==> config.mk <==
export PLATFORM = asap7
export DESIGN_NAME = sort_datapath
export DESIGN_NICKNAME = d
export VERILOG_FILES = /design/src/rtl/sort_pkg.sv /design/src/rtl/sort_alu.sv /design/src/rtl/sort_datapath.sv
export SDC_FILE = /design/constraint.sdc
export NUM_CORES = 1
export LEC_CHECK = 0
export ABC_AREA = 1
export BUFFER_PORTS_ARGS = -buffer_cell BUFx4_ASAP7_75t_R
export CORE_MARGIN = 1
export CORE_UTILIZATION = 39
export CORNER = TC
export DETAILED_ROUTE_END_ITERATION = 12
export SYNTH_ARGS = -nofsm -noshare
export SYNTH_HDL_FRONTEND = slang
export SYNTH_HIERARCHICAL = 1
export SYNTH_MINIMUM_KEEP_SIZE = 0
export SYNTH_SLANG_ARGS = --single-unit
==> constraint.sdc <==
# times in ps, capacitances in fF
create_clock -name clk -period 730 [get_ports clk]
set_clock_uncertainty 15 [all_clocks]
set_input_delay 109.5 -clock clk [delete_from_list [all_inputs] [get_ports clk]]
set_output_delay 109.5 -clock clk [all_outputs]
set_load 0.5 [all_outputs]
==> src/rtl/sort_pkg.sv <==
// sort_pkg: shared opcodes, select codes, sequencer states and element count for the sort datapath
package sort_pkg;
  localparam int NUM_ELEMS = 5;
  localparam logic [2:0] ALU_PASSA = 3'b000;
  localparam logic [2:0] ALU_SUB   = 3'b001;
  localparam logic [2:0] ALU_ADD   = 3'b010;
  localparam logic [2:0] ALU_AND   = 3'b011;
  localparam logic [2:0] ALU_OR    = 3'b100;
  localparam logic [2:0] ALU_PASSB = 3'b101;
  localparam logic [2:0] ALU_XOR   = 3'b110;
  localparam logic [2:0] ALU_ZERO  = 3'b111;
  localparam logic [3:0] SEL_R0 = 4'b0000;
  localparam logic [3:0] SEL_R1 = 4'b0001;
  localparam logic [3:0] SEL_R2 = 4'b0010;
  localparam logic [3:0] SEL_R3 = 4'b0011;
  localparam logic [3:0] SEL_R4 = 4'b0100;
  localparam logic [3:0] SEL_RP0 = 4'b0110;
  localparam logic [3:0] SEL_RP1 = 4'b0111;
  localparam logic [3:0] SEL_RP2 = 4'b1000;
  localparam logic [3:0] SEL_RP3 = 4'b1001;
  localparam logic [3:0] SEL_RP4 = 4'b1010;
  localparam logic [3:0] SEL_NOWRITE = 4'b1000;
  typedef enum logic [1:0] {LOAD, START, WAIT, UNLOAD} seq_t;
endpackage

==> src/rtl/sort_alu.sv <==
// sort_alu: combinational ALU with flags; SORT_DP_CMP_WIDE_EN makes the subtract sign an overflow-immune signed A<B
module sort_alu
  import sort_pkg::*;
#(
  parameter int DATAWIDTH = 8,
  parameter int SELECTIONALU = 3
) (
  input  logic [DATAWIDTH-1:0]    a,
  input  logic [DATAWIDTH-1:0]    b,
  input  logic [SELECTIONALU-1:0] op,
  output logic [DATAWIDTH-1:0]    res,
  output logic                    ovf,
  output logic                    carry,
  output logic                    neg,
  output logic                    zero,
  output logic                    par
);
  localparam int W = DATAWIDTH;
  logic [W:0] sum, diff;
  assign sum  = {1'b0, a} + {1'b0, b};
  assign diff = {1'b0, a} - {1'b0, b};
  always_comb begin
    res = '0;
    case (op)
      ALU_PASSA: res = a;
      ALU_SUB:   res = diff[W-1:0];
      ALU_ADD:   res = sum[W-1:0];
      ALU_AND:   res = a & b;
      ALU_OR:    res = a | b;
      ALU_PASSB: res = b;
      ALU_XOR:   res = a ^ b;
      default:   res = '0;
    endcase
  end
  assign carry = (op == ALU_ADD) ? sum[W] : (op == ALU_SUB) ? ~diff[W] : 1'b0;
  assign ovf = (op == ALU_ADD) ? (a[W-1] == b[W-1]) && (res[W-1] != a[W-1]) :
               (op == ALU_SUB) ? (a[W-1] != b[W-1]) && (res[W-1] != a[W-1]) : 1'b0;
  assign zero = (res == '0);
  assign par  = ^res;
`ifdef SORT_DP_CMP_WIDE_EN
  logic [W:0] sdiff;
  assign sdiff = {a[W-1], a} - {b[W-1], b};
  assign neg = (op == ALU_SUB) ? sdiff[W] : res[W-1];
`else
  assign neg = res[W-1];
`endif
endmodule

==> src/rtl/sort_datapath.sv <==
// sort_datapath: register bank, operand/write-back decode and load/unload sequencer for the insertion sorter
module sort_datapath
  import sort_pkg::*;
#(
  parameter int DATAWIDTH = 8,
  parameter int SELECTIONALU = 3,
  parameter int SELECTIONDECO = 4
) (
  input  logic                     clk,
  input  logic                     highRst,
  input  logic [SELECTIONDECO-1:0] sSelDecoA,
  input  logic [SELECTIONDECO-1:0] sSelDecoB,
  input  logic [SELECTIONDECO-1:0] sSelDecoC,
  input  logic [SELECTIONALU-1:0]  sSelAlu,
  input  logic                     sSortDone,
  input  logic                     sInValid,
  output logic                     sInReady,
  input  logic [DATAWIDTH-1:0]     sInData,
  output logic                     sStart,
  output logic                     sOverflow,
  output logic                     sCarry,
  output logic                     sNegative,
  output logic                     sZero,
  output logic                     sPar,
  output logic                     sOutValid,
  input  logic                     sOutReady,
  output logic [DATAWIDTH-1:0]     sOutData,
  output logic                     sBusy
);
  seq_t state_q, state_d;
  logic [2:0] cnt_q, cnt_d;
  logic armed_q, armed_d;
  logic [DATAWIDTH-1:0] r_q [NUM_ELEMS];
  logic [DATAWIDTH-1:0] r_d [NUM_ELEMS];
  logic [DATAWIDTH-1:0] rp_q [NUM_ELEMS];
  logic [DATAWIDTH-1:0] rp_d [NUM_ELEMS];
  logic [DATAWIDTH-1:0] op_a, op_b, alu_res;
  logic last;
  always_comb begin
    op_a = '0;
    op_b = '0;
    for (int i = 0; i < NUM_ELEMS; i++) begin
      if (sSelDecoA == SELECTIONDECO'(SEL_R0 + 4'(i))) op_a = r_q[i];
      if (sSelDecoA == SELECTIONDECO'(SEL_RP0 + 4'(i))) op_a = rp_q[i];
      if (sSelDecoB == SELECTIONDECO'(SEL_R0 + 4'(i))) op_b = r_q[i];
      if (sSelDecoB == SELECTIONDECO'(SEL_RP0 + 4'(i))) op_b = rp_q[i];
    end
  end
  sort_alu #(.DATAWIDTH(DATAWIDTH), .SELECTIONALU(SELECTIONALU)) u_alu (
    .a(op_a), .b(op_b), .op(sSelAlu), .res(alu_res),
    .ovf(sOverflow), .carry(sCarry), .neg(sNegative), .zero(sZero), .par(sPar)
  );
  assign last = (cnt_q == 3'(NUM_ELEMS - 1));
  always_comb begin
    state_d = state_q;
    cnt_d = cnt_q;
    armed_d = (state_q == UNLOAD) ? 1'b0 : armed_q | ~sSortDone;
    r_d = r_q;
    rp_d = rp_q;
    for (int i = 0; i < NUM_ELEMS; i++)
      if (sSelDecoC == SELECTIONDECO'(SEL_R0 + 4'(i))) r_d[i] = alu_res;
    case (state_q)
      LOAD: if (sInValid) begin
        rp_d[cnt_q] = sInData;
        cnt_d = last ? 3'd0 : cnt_q + 3'd1;
        state_d = last ? START : LOAD;
      end
      START: state_d = WAIT;
      WAIT: state_d = (sSortDone && armed_q) ? UNLOAD : WAIT;
      UNLOAD: if (sOutReady) begin
        cnt_d = last ? 3'd0 : cnt_q + 3'd1;
        state_d = last ? LOAD : UNLOAD;
      end
      default: state_d = LOAD;
    endcase
  end
  always_ff @(posedge clk or posedge highRst) begin
    if (highRst) begin
      state_q <= LOAD;
      cnt_q <= '0;
      armed_q <= 1'b0;
      r_q <= '{default: '0};
      rp_q <= '{default: '0};
    end else begin
      state_q <= state_d;
      cnt_q <= cnt_d;
      armed_q <= armed_d;
      r_q <= r_d;
      rp_q <= rp_d;
    end
  end
  assign sInReady = (state_q == LOAD);
  assign sStart = (state_q == START);
  assign sOutValid = (state_q == UNLOAD);
  assign sOutData = sOutValid ? r_q[cnt_q] : '0;
  assign sBusy = (state_q != LOAD) || (cnt_q != 3'd0);
endmodule

==> results of run 1 <==
[cells in the mapped netlist (2+ instances only)]
library cell,n
NAND3x1,150
NAND2x1,146
NOR2x1,138
INVx1,137
DFFASRHQNx1,86
OAI21x1,70
AO21x1,57
AOI21x1,45
BUFx3,26
AND3x1,24
OA21x2,21
AND2x2,17
AO22x1,17
BUFx2,17
BUFx6f,13
NOR2x2,13
INVx2,12
XOR2x2,10
XNOR2x2,9
AOI22x1,8
NAND2x2,7
OA22x2,5
AND2x4,4
BUFx4f,4
FAx1,2
INVx4,2
NAND3x2,2
OAI22x1,2
[layout make-up]
class | count | share of cell area [%]
Inverter | 152 | 4.75
Clock inverter | 4 | 0.218
Tie cell | 86 | 2.56
Timing Repair Buffer | 112 | 7.82
Tap cell | 134 | 2.66
Multi-Input combinational cell | 755 | 58.8
Sequential cell | 86 | 22.2
Clock buffer | 12 | 1.02
[power by group through the flow]
| stage | logic (mW) | clock network [mW] | registers, mW |
|---|---|---|---|
| after floorplan | 0.313 | 0 | 0.199 |
| after global placement | 0.385 | 0 | 0.206 |
| after detailed placement | 0.386 | 0 | 0.206 |
| after CTS | 0.387 | 0.0918 | 0.202 |
| after global routing | 0.409 | 0.0964 | 0.204 |
| final | 0.389 | 0.0903 | 0.202 |
[through the flow]
step | instance area [sq um] | total power [mW] | cells | hold slack [ps] | setup WS [ps]
after floorplan | 135 | 0.512 | 1140 | 39.8 | 50.8
after global placement | 144 | 0.590 | 1317 | 41.4 | 18.8
after detailed placement | 144 | 0.592 | 1317 | 42.0 | 15.8
after CTS | 146 | 0.681 | 1333 | 37.4 | 15.9
after global routing | 147 | 0.709 | 1341 | 34.7 | 0.384
final | 147 | 0.681 | 1341 | 40.0 | 18.9
[routing by layer]
metal | share of wire (%) | up-vias
M1 | - | 3600
M7 | 0 | -
M6 | 0 | 0
M2 | 37 | 5197
M3 | 55 | 335
M5 | 1.6 | 0
M4 | 6.2 | 42
[worst paths after layout]
kind / from / end / slack [ps] / cells after the start
worst max-delay path: sSelDecoA[2] / sPar / 19 / 19
worst max register to register: r_q[16] / r_q[14] / 235 / 18
worst min-delay path: sSortDone / armed_q / 40 / 2
worst min register to register: rp_q[21] / rp_q[21] / 40 / 1
min in group asynchronous: highRst / rp_q[6] / 61 / 2
max in group asynchronous: highRst / r_q[38] / 505 / 3
[repair_timing]
action,in CTS,in global routing
gates resized for setup,0,10
setup buffers,0,8
setup endpoints to repair,0,1
[state kept, by name (all words and copies together), names as in the netlist]
register and flops:
state_q 2, cnt_q 3, armed_q 1, r_q 40, rp_q 40
[cell families after synthesis]
group / after synthesis / share of synthesized area [%]
adders and majority gates: 3 / 0.409
DFF: 86 / 24.7
xor gates and xnor gates: 19 / 2.31
and+or+nand+nor: 506 / 43.4
AOI/OAI and AO/OA: 227 / 19.1
other: 1 / 0.0332
buffers and inverters: 213 / 9.93
[worst reg2reg max path: cells and delay by family, from the launching register on]
| family | cells | stage delay (ps) |
|---|---|---|
| AND/OR/NAND/NOR | 6 | 110 |
| adder cells (fa/ha/maj) | 1 | 37 |
| AO/OA/AOI/OAI | 5 | 103 |
| flip-flops | 1 | 77 |
| XOR/XNOR | 1 | 30 |
| buffers and inverters | 5 | 107 |
[cells in the final DEF, fill, tap and decap left out, drive strengths merged, types with 10 or more instances in the layout]
cell type  instances
NAND3            152
DFFASRHQN         86
AND3              25
AND2              21
AO21              57
NOR2             151
BUF              124
AO22              17
OAI21             70
INV              156
NAND2            153
AOI21             45
TIEHI             86
OA21              21
XOR2              10
==> impl_summary.txt, run 1 <==
----------------------------------------------------
[Outcome]
  Result of the run ... completed

[GRT]
  Pin count of the biggest net entering global routing ... 48
  GRT Resource Usage Total ... 8.88%
  Global Route M2 Usage ... 19.9%
  Total global routing overflow ... 0
  M4 Track Usage GR ... 1.26%
  Gr busiest metal ... M2
  Wire length of the first global-routing pass ... 4610 um
  Via count of the first global-routing pass ... 8602
  GRT M3 Usage ... 19.9%

[Detailed routing]
  Vias after detailed routing ... 9174
  DRC violations left ... 0
  Post-route antenna net violation count ... 0
  Routed Wire Length ... 2960 um
  Routed length on M2 ... 1110 um
  Initial DRC Count ... 262
  Drt first pass iters ... 3
  Post-detailed-route wirelength per cell ... 2.21 um
  Drt via density ... 6.84
  Detailed-routed wire length on M3 ... 1620 um
  M4 Routed Length ... 184 um

[Floorplan]
  Placeable core region ... 331 sq um
  Starting utilization of the core area ... 39.8%
  Number of rows in the core area ... 67
  Overall die area ... 415 sq um
  I/O pins ... 45
  Chip Height ... 20.4 um
  Die Width ... 20.4 um

[Yosys]
  Flip-flop and latch count after synthesis ... 86
  Yosys warns ... 33
  Mean post-synth cell area ... 0.125 sq um
  Count of cell types in the netlist ... 39
  Area share of the largest cell type after synthesis ... 24.7%
  Post-Syn Area ... 132 sq um
  Commonest register cell after synthesis ... DFFASRHQNx1
  Share of synthesized registers carrying an async set or reset ... 100%
  Number of instances in the synthesized netlist ... 1055
  Dominant cells by area after synthesis ... DFFASRHQNx1 25%, NAND3x1 18%, NAND2x1 9.7%
  Post-synth top area cell ... DFFASRHQNx1
  Seq/Total Area, Yosys ... 24.7%

[Timing]
  Unrepaired setup endpoints after global routing ... no
  Max-slew violation total from the final report ... 0
  Number of setup violations in the final report ... 0
  Post-layout min period ... 711 ps
  Transition at the pin with the smallest max-transition slack ... 190 ps
  Final setup TNS ... 0 ps
  Headroom to the max-slew limit ... 40.7%
  Achievable frequency ... 1410 MHz
  Ratio of final minimum period to clock period ... 97.4%
  Final-report hold violation count ... 0

[Clock network]
  Buffer levels on the longest clock path ... 2
  Clock transition at the register clock pins on the worst setup and hold paths after CTS ... 26 ps
  Cell at the root of the clock tree ... BUFx4
  Hold_buf cts ... 0
  Number of buffers inserted during clock tree synthesis ... 9
  CTS sink count ... 86
  Clock tree from TritonCTS ... done
  CTS HTree Levels ... 3
  Worst skew pair latency ... 68 ps

[Power and ir drop]
  Clock share of power ... 13.2%
  Leakage power figure ... 108 nW
  Sequential cell fraction of total power ... 29.6%
  Maximum vdd ir drop ... 1.47 mV
  Cell internal power dissipation ... 368 uW
  Sw power ... 313 uW
  Combinational power share ... 57.2%
  P per Cell Area ... 4640 nW/um^2
  Sw frac ... 46.0%

[Critical path]
  Startpoint Class ... input port
  Required @ worst endpoint ... 606 ps
  Worst Path Max Fanout ... 10
  WP buf/inv ... 5
  Maximum single-stage delay on the critical path ... 49 ps
  Dominant delay contributor by cell family on the critical path ... simple AND/OR/NAND/NOR gates
  Arrival time reported for the critical path endpoint ... 587 ps
  Category of the worst setup path capture point ... primary output
  Type of the worst setup path ... in -> out
  Crit path cell chain ... BUFx4, NOR2x1, BUFx6f, BUFx3, AND3x1, AOI21x1, NAND3x1, BUFx6f, XNOR2x2, XNOR2x2, OAI21x1, NOR2x1, NAND3x1, AOI21x1, NOR2x1, NAND2x1, AOI21x1, NOR2x2, BUFx4
  Library cell contributing the largest single delay on the critical path ... XNOR2x2

[Placed design]
  Port Buffer Count ... 44
  Gpl congestion ... 0.567
  Detailed placer's ending HPWL ... 2420 um

[Final layout]
  Number of antenna diodes ... 0
  Proportion of layout cells with a drive suffix above 1 ... 19.8%
  Area occupied by multi-input gates ... 86.4 sq um
  Area grow syn2layout ... 11.5%
  Fill cells ... 1772
  FF/Latch Area ... 32.6 sq um
  Final design utilization ... 44.4%
  Nets ... 1232

[Worst hold path]
  Worst hold path class ... in -> reg

[Job]
  Maximum Capacitance Violations ... 0

----------------------------------------------------
Note: power is estimated with default switching activity, not from simulation.
==> inputs of run 2 (changes only) <==
--- a/config.mk
+++ b/config.mk
@@ -6,11 +6,11 @@
 export NUM_CORES = 1
 export LEC_CHECK = 0
 export ABC_AREA = 1
-export BUFFER_PORTS_ARGS = -buffer_cell BUFx4_ASAP7_75t_R
 export CORE_MARGIN = 1
 export CORE_UTILIZATION = 39
 export CORNER = TC
 export DETAILED_ROUTE_END_ITERATION = 12
+export DONT_BUFFER_PORTS = 1
 export SYNTH_ARGS = -nofsm -noshare
 export SYNTH_HDL_FRONTEND = slang
 export SYNTH_HIERARCHICAL = 1
==> impl_summary.txt, run 2 (synthesis gave the netlist of run 1 again) <==
----------------------------------------------------
[Clock network]
  CTS sink count ... 86 (unchanged)
  Cell at the root of the clock tree ... BUFx4 (unchanged)
  Hold_buf cts ... 0 (unchanged)
  Setup fix buffers added after clock tree synthesis ... 0 (unchanged)
  Buffer levels on the longest clock path ... 2 (unchanged)
  Post-CTS Resized ... 0 (unchanged)
  Clock tree from TritonCTS ... done (unchanged)
  Clock transition at the register clock pins on the worst setup and hold paths after CTS ... 25 ps (was 26 ps)
  CTS HTree Levels ... 3 (unchanged)
  Worst skew pair latency ... 66 ps (was 68 ps)
  Number of buffers inserted during clock tree synthesis ... 9 (unchanged)

[Timing]
  Max-slew violation total from the final report ... 0 (unchanged)
  Ratio of final minimum period to clock period ... 95.5% (was 97.4%)
  Achievable frequency ... 1430 MHz (was 1410 MHz)
  Transition at the pin with the smallest max-transition slack ... 187 ps (was 190 ps)
  Final setup TNS ... 0 ps (unchanged)
  Unrepaired setup endpoints after global routing ... no (unchanged)
  WHS ... 17.0 ps (was 40.0 ps)
  Number of setup violations in the final report ... 0 (unchanged)
  Headroom to the max-slew limit ... 41.5% (was 40.7%)
  Post-layout min period ... 697 ps (was 711 ps)
  Final-report hold violation count ... 0 (unchanged)

[Critical path]
  Category of the worst setup path capture point ... primary output (unchanged)
  Arrival time reported for the critical path endpoint ... 572 ps (was 587 ps)
  Required @ worst endpoint ... 606 ps (about the same)
  Setup slack, reg-to-reg ... 228 ps (was 235 ps)
  Startpoint Class ... input port (unchanged)
  Worst Path Max Fanout ... 10 (unchanged)
  Type of the worst setup path ... in -> out (unchanged)

[Detailed routing]
  Drt via density ... 7.13 (was 6.84)
  Highest Signal Layer ... M5 (unchanged)
  Post-detailed-route wirelength per cell ... 2.36 um (was 2.21 um)
  Post-route antenna net violation count ... 0 (unchanged)
  Routed length on M2 ... 1100 um (was 1110 um)
  Vias after detailed routing ... 8936 (was 9174)
  Initial DRC Count ... 134 (was 262)
  Routed Wire Length ... 2960 um (about the same)
  DRC violations left ... 0 (unchanged)
  Drt first pass iters ... 4 (was 3)
  Detailed-routed wire length on M3 ... 1570 um (was 1620 um)
  M4 Routed Length ... 236 um (was 184 um)

[Floorplan]
  Number of rows in the core area ... 67 (unchanged)
  Die Width ... 20.4 um (unchanged)
  Chip Height ... 20.4 um (unchanged)
  Placeable core region ... 331 sq um (unchanged)
  Overall die area ... 415 sq um (unchanged)
  Starting utilization of the core area ... 39.8% (unchanged)
  I/O pins ... 45 (unchanged)

[Final layout]
  Largest regs ... r_q (40), rp_q (40), cnt_q (3) (unchanged)
  Design Area, Final ... 137 sq um (was 147 sq um)
  Area grow syn2layout ... 4.33% (was 11.5%)
  Most frequent standard cell in the layout excluding fill and tap cells ... NAND3x1 (unchanged)
  Nets ... 1148 (was 1232)
  Number of antenna diodes ... 0 (unchanged)
  Fill cells ... 1754 (was 1772)
  Commonest cells after routing, fill and taps aside ... 150 x NAND3x1, 146 x NAND2x1, 138 x NOR2x1 (was 148 x NAND3x1, 146 x NAND2x1, 137 x NOR2x1)
  Non-Filler Instances ... 1254 (was 1341)
  Proportion of layout cells with a drive suffix above 1 ... 13.2% (was 19.8%)

[Outcome]
  Result of the run ... completed (unchanged)

[GRT]
  GRT Resource Usage Total ... 8.79% (was 8.88%)
  Wire length of the first global-routing pass ... 4510 um (was 4610 um)
  Via count of the first global-routing pass ... 8137 (was 8602)
  Total global routing overflow ... 0 (unchanged)
  Pin count of the biggest net entering global routing ... 45 (was 48)

[Placed design]
  Detailed placer's ending HPWL ... 2380 um (was 2420 um)
  Gpl congestion ... 0.599 (was 0.567)
  Port Buffer Count ... 0 (was 44)
  Instance area after placement ... 136 sq um (was 144 sq um)
  Placed instance count ... 1241 (was 1317)

[Worst hold path]
  Worst hold path class ... in -> reg (unchanged)

[Power and ir drop]
  Total Power ... 626 uW (was 681 uW)
  Maximum vdd ir drop ... 1.32 mV (was 1.47 mV)
  P per Cell Area ... 4550 nW/um^2 (was 4640 nW/um^2)
  Leakage power figure ... 94.4 nW (was 108 nW)

[Job]
  Maximum Capacitance Violations ... 0 (unchanged)

----------------------------------------------------
## run 2: per-layer routing
layer	global-route usage, %	vias up
M1	-	3432
M7	0	-
M6	0	0
M2	19.6	5090
M4	2.15	44
M5	1.73	0
M3	19.0	370
## run 2: per-stage QoR
step	setup WS, ps	utilization [%]
finish	33.1	41.5
CTS	36.6	41.5
detailed placement	37.2	41.1
global route	5.50	41.5
global placement	40.8	41.1
floorplan	50.8	-
## run 2: report_power, final
group          switching, mW  internal, mW
sequential            0.0318         0.170
combinational          0.221         0.123
clock                 0.0446        0.0344
## run 2: worst max-delay path, stage by stage
cell	delay (ps)
INVx1	6
NOR2x1	44
BUFx3	52
NAND3x1	17
NAND2x1	19
NOR2x1	15
NAND3x1	37
XNOR2x2	65
INVx4	21
AOI21x1	21
AND2x4	25
NOR2x2	13
INVx2	11
NAND2x2	24
OAI21x1	21
NAND2x2	18
NAND2x1	12
AOI21x1	17
NOR2x2	13
## run 2: cell type report
type | count | area [sq um] | share of cell area (%)
multi-input combinational | 755 | 86.0 | 62.6
sequential | 86 | 32.6 | 23.7
inverter | 152 | 6.97 | 5.07
tap | 134 | 3.91 | 2.84
tie | 86 | 3.76 | 2.74
timing repair buffer | 28 | 2.74 | 1.99
clock buffer | 12 | 1.37 | 0.997
clock inverter | 1 | 0.0729 | 0.0530
## run 2: final timing paths
kind | from | to | cells after the start
worst max-delay path | sSelDecoB[3] | sPar | 19
worst min-delay path | sOutReady | state_q[0] | 1
worst max register to register | r_q[0] | r_q[14] | 17
worst min register to register | rp_q[36] | rp_q[36] | 1
max in group asynchronous | highRst | r_q[22] | 2
min in group asynchronous | highRst | rp_q[8] | 1
==> inputs of run 3 (changes only) <==
--- a/config.mk
+++ b/config.mk
@@ -6,13 +6,10 @@
 export NUM_CORES = 1
 export LEC_CHECK = 0
 export ABC_AREA = 1
-export CORE_MARGIN = 1
 export CORE_UTILIZATION = 39
 export CORNER = TC
 export DETAILED_ROUTE_END_ITERATION = 12
 export DONT_BUFFER_PORTS = 1
 export SYNTH_ARGS = -nofsm -noshare
 export SYNTH_HDL_FRONTEND = slang
-export SYNTH_HIERARCHICAL = 1
-export SYNTH_MINIMUM_KEEP_SIZE = 0
 export SYNTH_SLANG_ARGS = --single-unit
==> impl_summary.txt, run 3 <==
----------------------------------------------------
[Critical path]
  Type of the worst setup path ... in -> out (unchanged)
  Depth of the most critical reg-to-reg path ... 24 (was 17)
  Arrival time reported for the critical path endpoint ... 593 ps (was 572 ps)
  Crit path cell chain ... NOR2x2, BUFx3, AND2x2, AO21x1, NOR2x1, NAND3x2, XNOR2x2, OAI21x1, MAJx2, AOI21x1, MAJx2, FAx1, AND2x2, INVx2, NAND2x1, AOI211x1, NAND2x1, AOI21x1, BUFx6f, INVx4, OA21x2, OA21x2 (was INVx1, NOR2x1, BUFx3, NAND3x1, NAND2x1, NOR2x1, NAND3x1, XNOR2x2, INVx4, AOI21x1, AND2x4, NOR2x2, INVx2, NAND2x2, OAI21x1, NAND2x2, NAND2x1, AOI21x1, NOR2x2)
  Startpoint Class ... input port (unchanged)
  End of the worst register-to-register path ... r_q[7] (was r_q[14])
  Library cell contributing the largest single delay on the critical path ... XNOR2x2 (unchanged)
  Setup slack, reg-to-reg ... 178 ps (was 228 ps)
  Launch instance of the worst register-to-register path ... r_q[34] (was r_q[0])
  Maximum single-stage delay on the critical path ... 42 ps (was 65 ps)
  Worst Path Max Fanout ... 13 (was 10)
  Category of the worst setup path capture point ... primary output (unchanged)
  Required @ worst endpoint ... 606 ps (about the same)

[Timing]
  Headroom to the max-slew limit ... 34.4% (was 41.5%)
  Ratio of final minimum period to clock period ... 98.3% (was 95.5%)
  Final worst setup slack ... 12.5 ps (was 33.1 ps)
  Number of setup violations in the final report ... 0 (unchanged)
  Unrepaired setup endpoints after global routing ... yes (was no)
  Achievable frequency ... 1390 MHz (was 1430 MHz)
  Post-layout min period ... 717 ps (was 697 ps)
  Final setup TNS ... 0 ps (unchanged)
  Final-report hold violation count ... 0 (unchanged)
  Transition at the pin with the smallest max-transition slack ... 210 ps (was 187 ps)
  Max-slew violation total from the final report ... 0 (unchanged)

[Yosys]
  Post-synth top area cell ... DFFASRHQNx1 (unchanged)
  Dominant cells by area after synthesis ... DFFASRHQNx1 29%, NOR2x1 11%, NAND2x1 7.4% (was DFFASRHQNx1 25%, NAND3x1 18%, NAND2x1 9.7%)
  Flip-flop and latch count after synthesis ... 86 (unchanged)
  Most used standard cells in the synthesized netlist ... 146 x INVx1, 142 x NOR2x1, 95 x NAND2x1 (was 150 x NAND3x1, 146 x NAND2x1, 138 x NOR2x1)
  Dominant cell by count in the synthesized netlist ... INVx1 (was NAND3x1)
  Mean post-synth cell area ... 0.122 sq um (was 0.125 sq um)
  Seq/Total Area, Yosys ... 29.1% (was 24.7%)
  Commonest register cell after synthesis ... DFFASRHQNx1 (unchanged)
  Yosys warns ... 1 (was 33)
  Post-Syn Area ... 112 sq um (was 132 sq um)
  Number of instances in the synthesized netlist ... 918 (was 1055)
  Share of synthesized registers carrying an async set or reset ... 100% (unchanged)
  Count of cell types in the netlist ... 42 (was 39)
  Area share of the largest cell type after synthesis ... 29.1% (was 24.7%)

[GRT]
  Wire length of the first global-routing pass ... 4130 um (was 4510 um)
  Pin count of the biggest net entering global routing ... 87 (was 45)
  GRT Resource Usage Total ... 9.17% (was 8.79%)
  Via count of the first global-routing pass ... 7517 (was 8137)
  Total global routing overflow ... 0 (unchanged)

[Power and ir drop]
  Clock share of power ... 14.6% (was 12.6%)
  P per Cell Area ... 4700 nW/um^2 (was 4550 nW/um^2)
  Cell internal power dissipation ... 330 uW (was 328 uW)
  Sequential cell fraction of total power ... 32.5% (was 32.2%)
  Maximum vdd ir drop ... 1.65 mV (was 1.32 mV)
  Leakage power figure ... 94.6 nW (was 94.4 nW)
  Sw frac ... 44.7% (was 47.6%)
  Combinational power share ... 52.9% (was 55.1%)
  Sw power ... 267 uW (was 298 uW)

[Floorplan]
  Chip Height ... 19.0 um (was 20.4 um)
  Die Width ... 19.0 um (was 20.4 um)
  Number of rows in the core area ... 62 (was 67)
  Starting utilization of the core area ... 39.7% (was 39.8%)
  Placeable core region ... 283 sq um (was 331 sq um)
  I/O pins ... 45 (unchanged)
  Overall die area ... 360 sq um (was 415 sq um)

[Final layout]
  Number of antenna diodes ... 0 (unchanged)
  Nets ... 1098 (was 1148)
  Proportion of layout cells with a drive suffix above 1 ... 21.5% (was 13.2%)
  Most frequent standard cell in the layout excluding fill and tap cells ... NOR2x1 (was NAND3x1)
  Largest regs ... r_q (40), rp_q (40), cnt_q (3) (unchanged)
  Commonest cells after routing, fill and taps aside ... 139 x NOR2x1, 128 x INVx1, 91 x NAND2x1, 91 x AO21x1 (was 150 x NAND3x1, 146 x NAND2x1, 138 x NOR2x1)
  Area grow syn2layout ... 13.3% (was 4.33%)

[Clock network]
  Buffer levels on the longest clock path ... 2 (unchanged)
  CTS sink count ... 86 (unchanged)
  Cell at the root of the clock tree ... BUFx4 (unchanged)
  CTS HTree Levels ... 3 (unchanged)
  Number of buffers inserted during clock tree synthesis ... 9 (unchanged)
  Worst skew pair latency ... 67 ps (was 66 ps)
  Clock tree from TritonCTS ... done (unchanged)
  Clock transition at the register clock pins on the worst setup and hold paths after CTS ... 25 ps (about the same)

[Placed design]
  Setup Slack @ Placement ... -2.53 ps (was 37.2 ps)
  Port Buffer Count ... 0 (unchanged)
  Gpl congestion ... 0.591 (was 0.599)
  Detailed placer's ending HPWL ... 2200 um (was 2380 um)

[Worst hold path]
  Worst hold path class ... in -> reg (unchanged)
  Hold EP ... state_q[0] (unchanged)
  Worst Hold Launch ... sOutReady (unchanged)
  Cell count of the worst hold path ... 1 (unchanged)

[Detailed routing]
  Initial DRC Count ... 144 (was 134)
  Vias after detailed routing ... 8393 (was 8936)
  M4 Routed Length ... 220 um (was 236 um)
  Routed length on M2 ... 1050 um (was 1100 um)
  DRC violations left ... 0 (unchanged)
  Drt via density ... 7.02 (was 7.13)
  Drt first pass iters ... 4 (unchanged)
  Routed Wire Length ... 2700 um (was 2960 um)
  Detailed-routed wire length on M3 ... 1380 um (was 1570 um)
  Post-detailed-route wirelength per cell ... 2.26 um (was 2.36 um)
  Post-route antenna net violation count ... 0 (unchanged)

[Job]
  Maximum Capacitance Violations ... 0 (unchanged)

[Outcome]
  Result of the run ... completed (unchanged)

----------------------------------------------------
-- run 3: cell types whose count changed in the layout (fill, tap and decap cells not counted), moves of 8 or more --
| cell | before | now |
|---|---|---|
| AO21x1 | 57 | 91 |
| AOI21x1 | 45 | 31 |
| BUFx3 | 23 | 66 |
| INVx1 | 136 | 128 |
| INVx2 | 12 | 29 |
| NAND2x1 | 146 | 91 |
| NAND2x2 | 7 | 15 |
| NAND3x1 | 150 | 42 |
| OAI21x1 | 70 | 27 |
| OAI22x1 | 2 | 16 |
-- run 3: worst max-delay path by stage --
stage / cells after the start / startpoint / to / slack [ps]
detailed placement: 24 / sSelDecoA[2] / sPar / -3
global route: 23 / rp_q[18] / sPar / -6
floorplan: 26 / sSelDecoA[2] / sPar / 5
global placement: 24 / sSelDecoA[2] / sPar / 3
CTS: 23 / r_q[25] / sPar / 0.3
finish: 22 / sSelDecoB[3] / sOverflow / 13
-- run 3: area by class of cell --
cell class                      count  area [sq um]
Clock buffer                       14          1.59
Clock inverter                      2         0.175
Multi-Input combinational cell    646          70.7
Tap cell                          124          3.62
Fill cell                        1526           156
Inverter                          162          7.67
Timing Repair Buffer               75          7.09
Sequential cell                    86          32.6
Tie cell                           86          3.76
-- run 3: per-stage QoR --
| stage | instance area [sq um] | power, mW | instances | hold WS, ps | util, % |
|---|---|---|---|---|---|
| 2_1_floorplan | 116 | 0.442 | 1003 | 40.9 | - |
| 3_3_place_gp | 123 | 0.498 | 1158 | 43.7 | 43.4 |
| 3_5_place_dp | 123 | 0.499 | 1158 | 44.7 | 43.4 |
| 4_1_cts | 126 | 0.590 | 1183 | 15.3 | 44.4 |
| 5_1_grt | 127 | 0.620 | 1195 | 11.3 | 45.0 |
| 6_report | 127 | 0.597 | 1195 | 17.8 | 45.0 |
-- run 3: per-layer routing --
layer	up-vias	global-route usage (%)	share of wire [%]
M7	-	0	0
M6	0	0	0.11
M5	2	1.87	1.7
M4	39	1.85	8.1
M3	412	19.2	51
M2	4727	21.5	39
M1	3213	-	-
-- run 3: timing repair --
action                                  in CTS  in global routing
setup buffers                                9                 12
gates resized for setup                     11                 11
hold buffers                                 0                  0
pin swaps                                    3                 12
endpoints found under the setup margin       1                  3
gates cloned                                 0                  0
-- run 3: cell families after synthesis --
kind of cell / synth area share, %
other: 0.0390
AO/OA/AOI/OAI: 25.2
adder cells (fa/ha/maj): 1.08
XOR/XNOR: 1.29
flip-flops: 29.1
AND/OR/NAND/NOR: 34.9
buffers and inverters: 8.39
-- run 3: critical path, delay by kind of cell --
kind | cells | cell delay [ps]
XOR/XNOR | 1 | 42
adder cells (fa/ha/maj) | 3 | 91
AND/OR/NAND/NOR | 7 | 147
AO/OA/AOI/OAI | 7 | 124
buffers and inverters | 4 | 72
-- run 3: power by group through the flow --
| stage | clock, mW | sequential (mW) | combinational, mW |
|---|---|---|---|
| 2_1_floorplan | 0 | 0.194 | 0.249 |
| 3_3_place_gp | 0 | 0.197 | 0.300 |
| 3_5_place_dp | 0 | 0.198 | 0.301 |
| 4_1_cts | 0.0881 | 0.194 | 0.308 |
| 5_1_grt | 0.0924 | 0.196 | 0.331 |
| 6_report | 0.0873 | 0.194 | 0.316 |
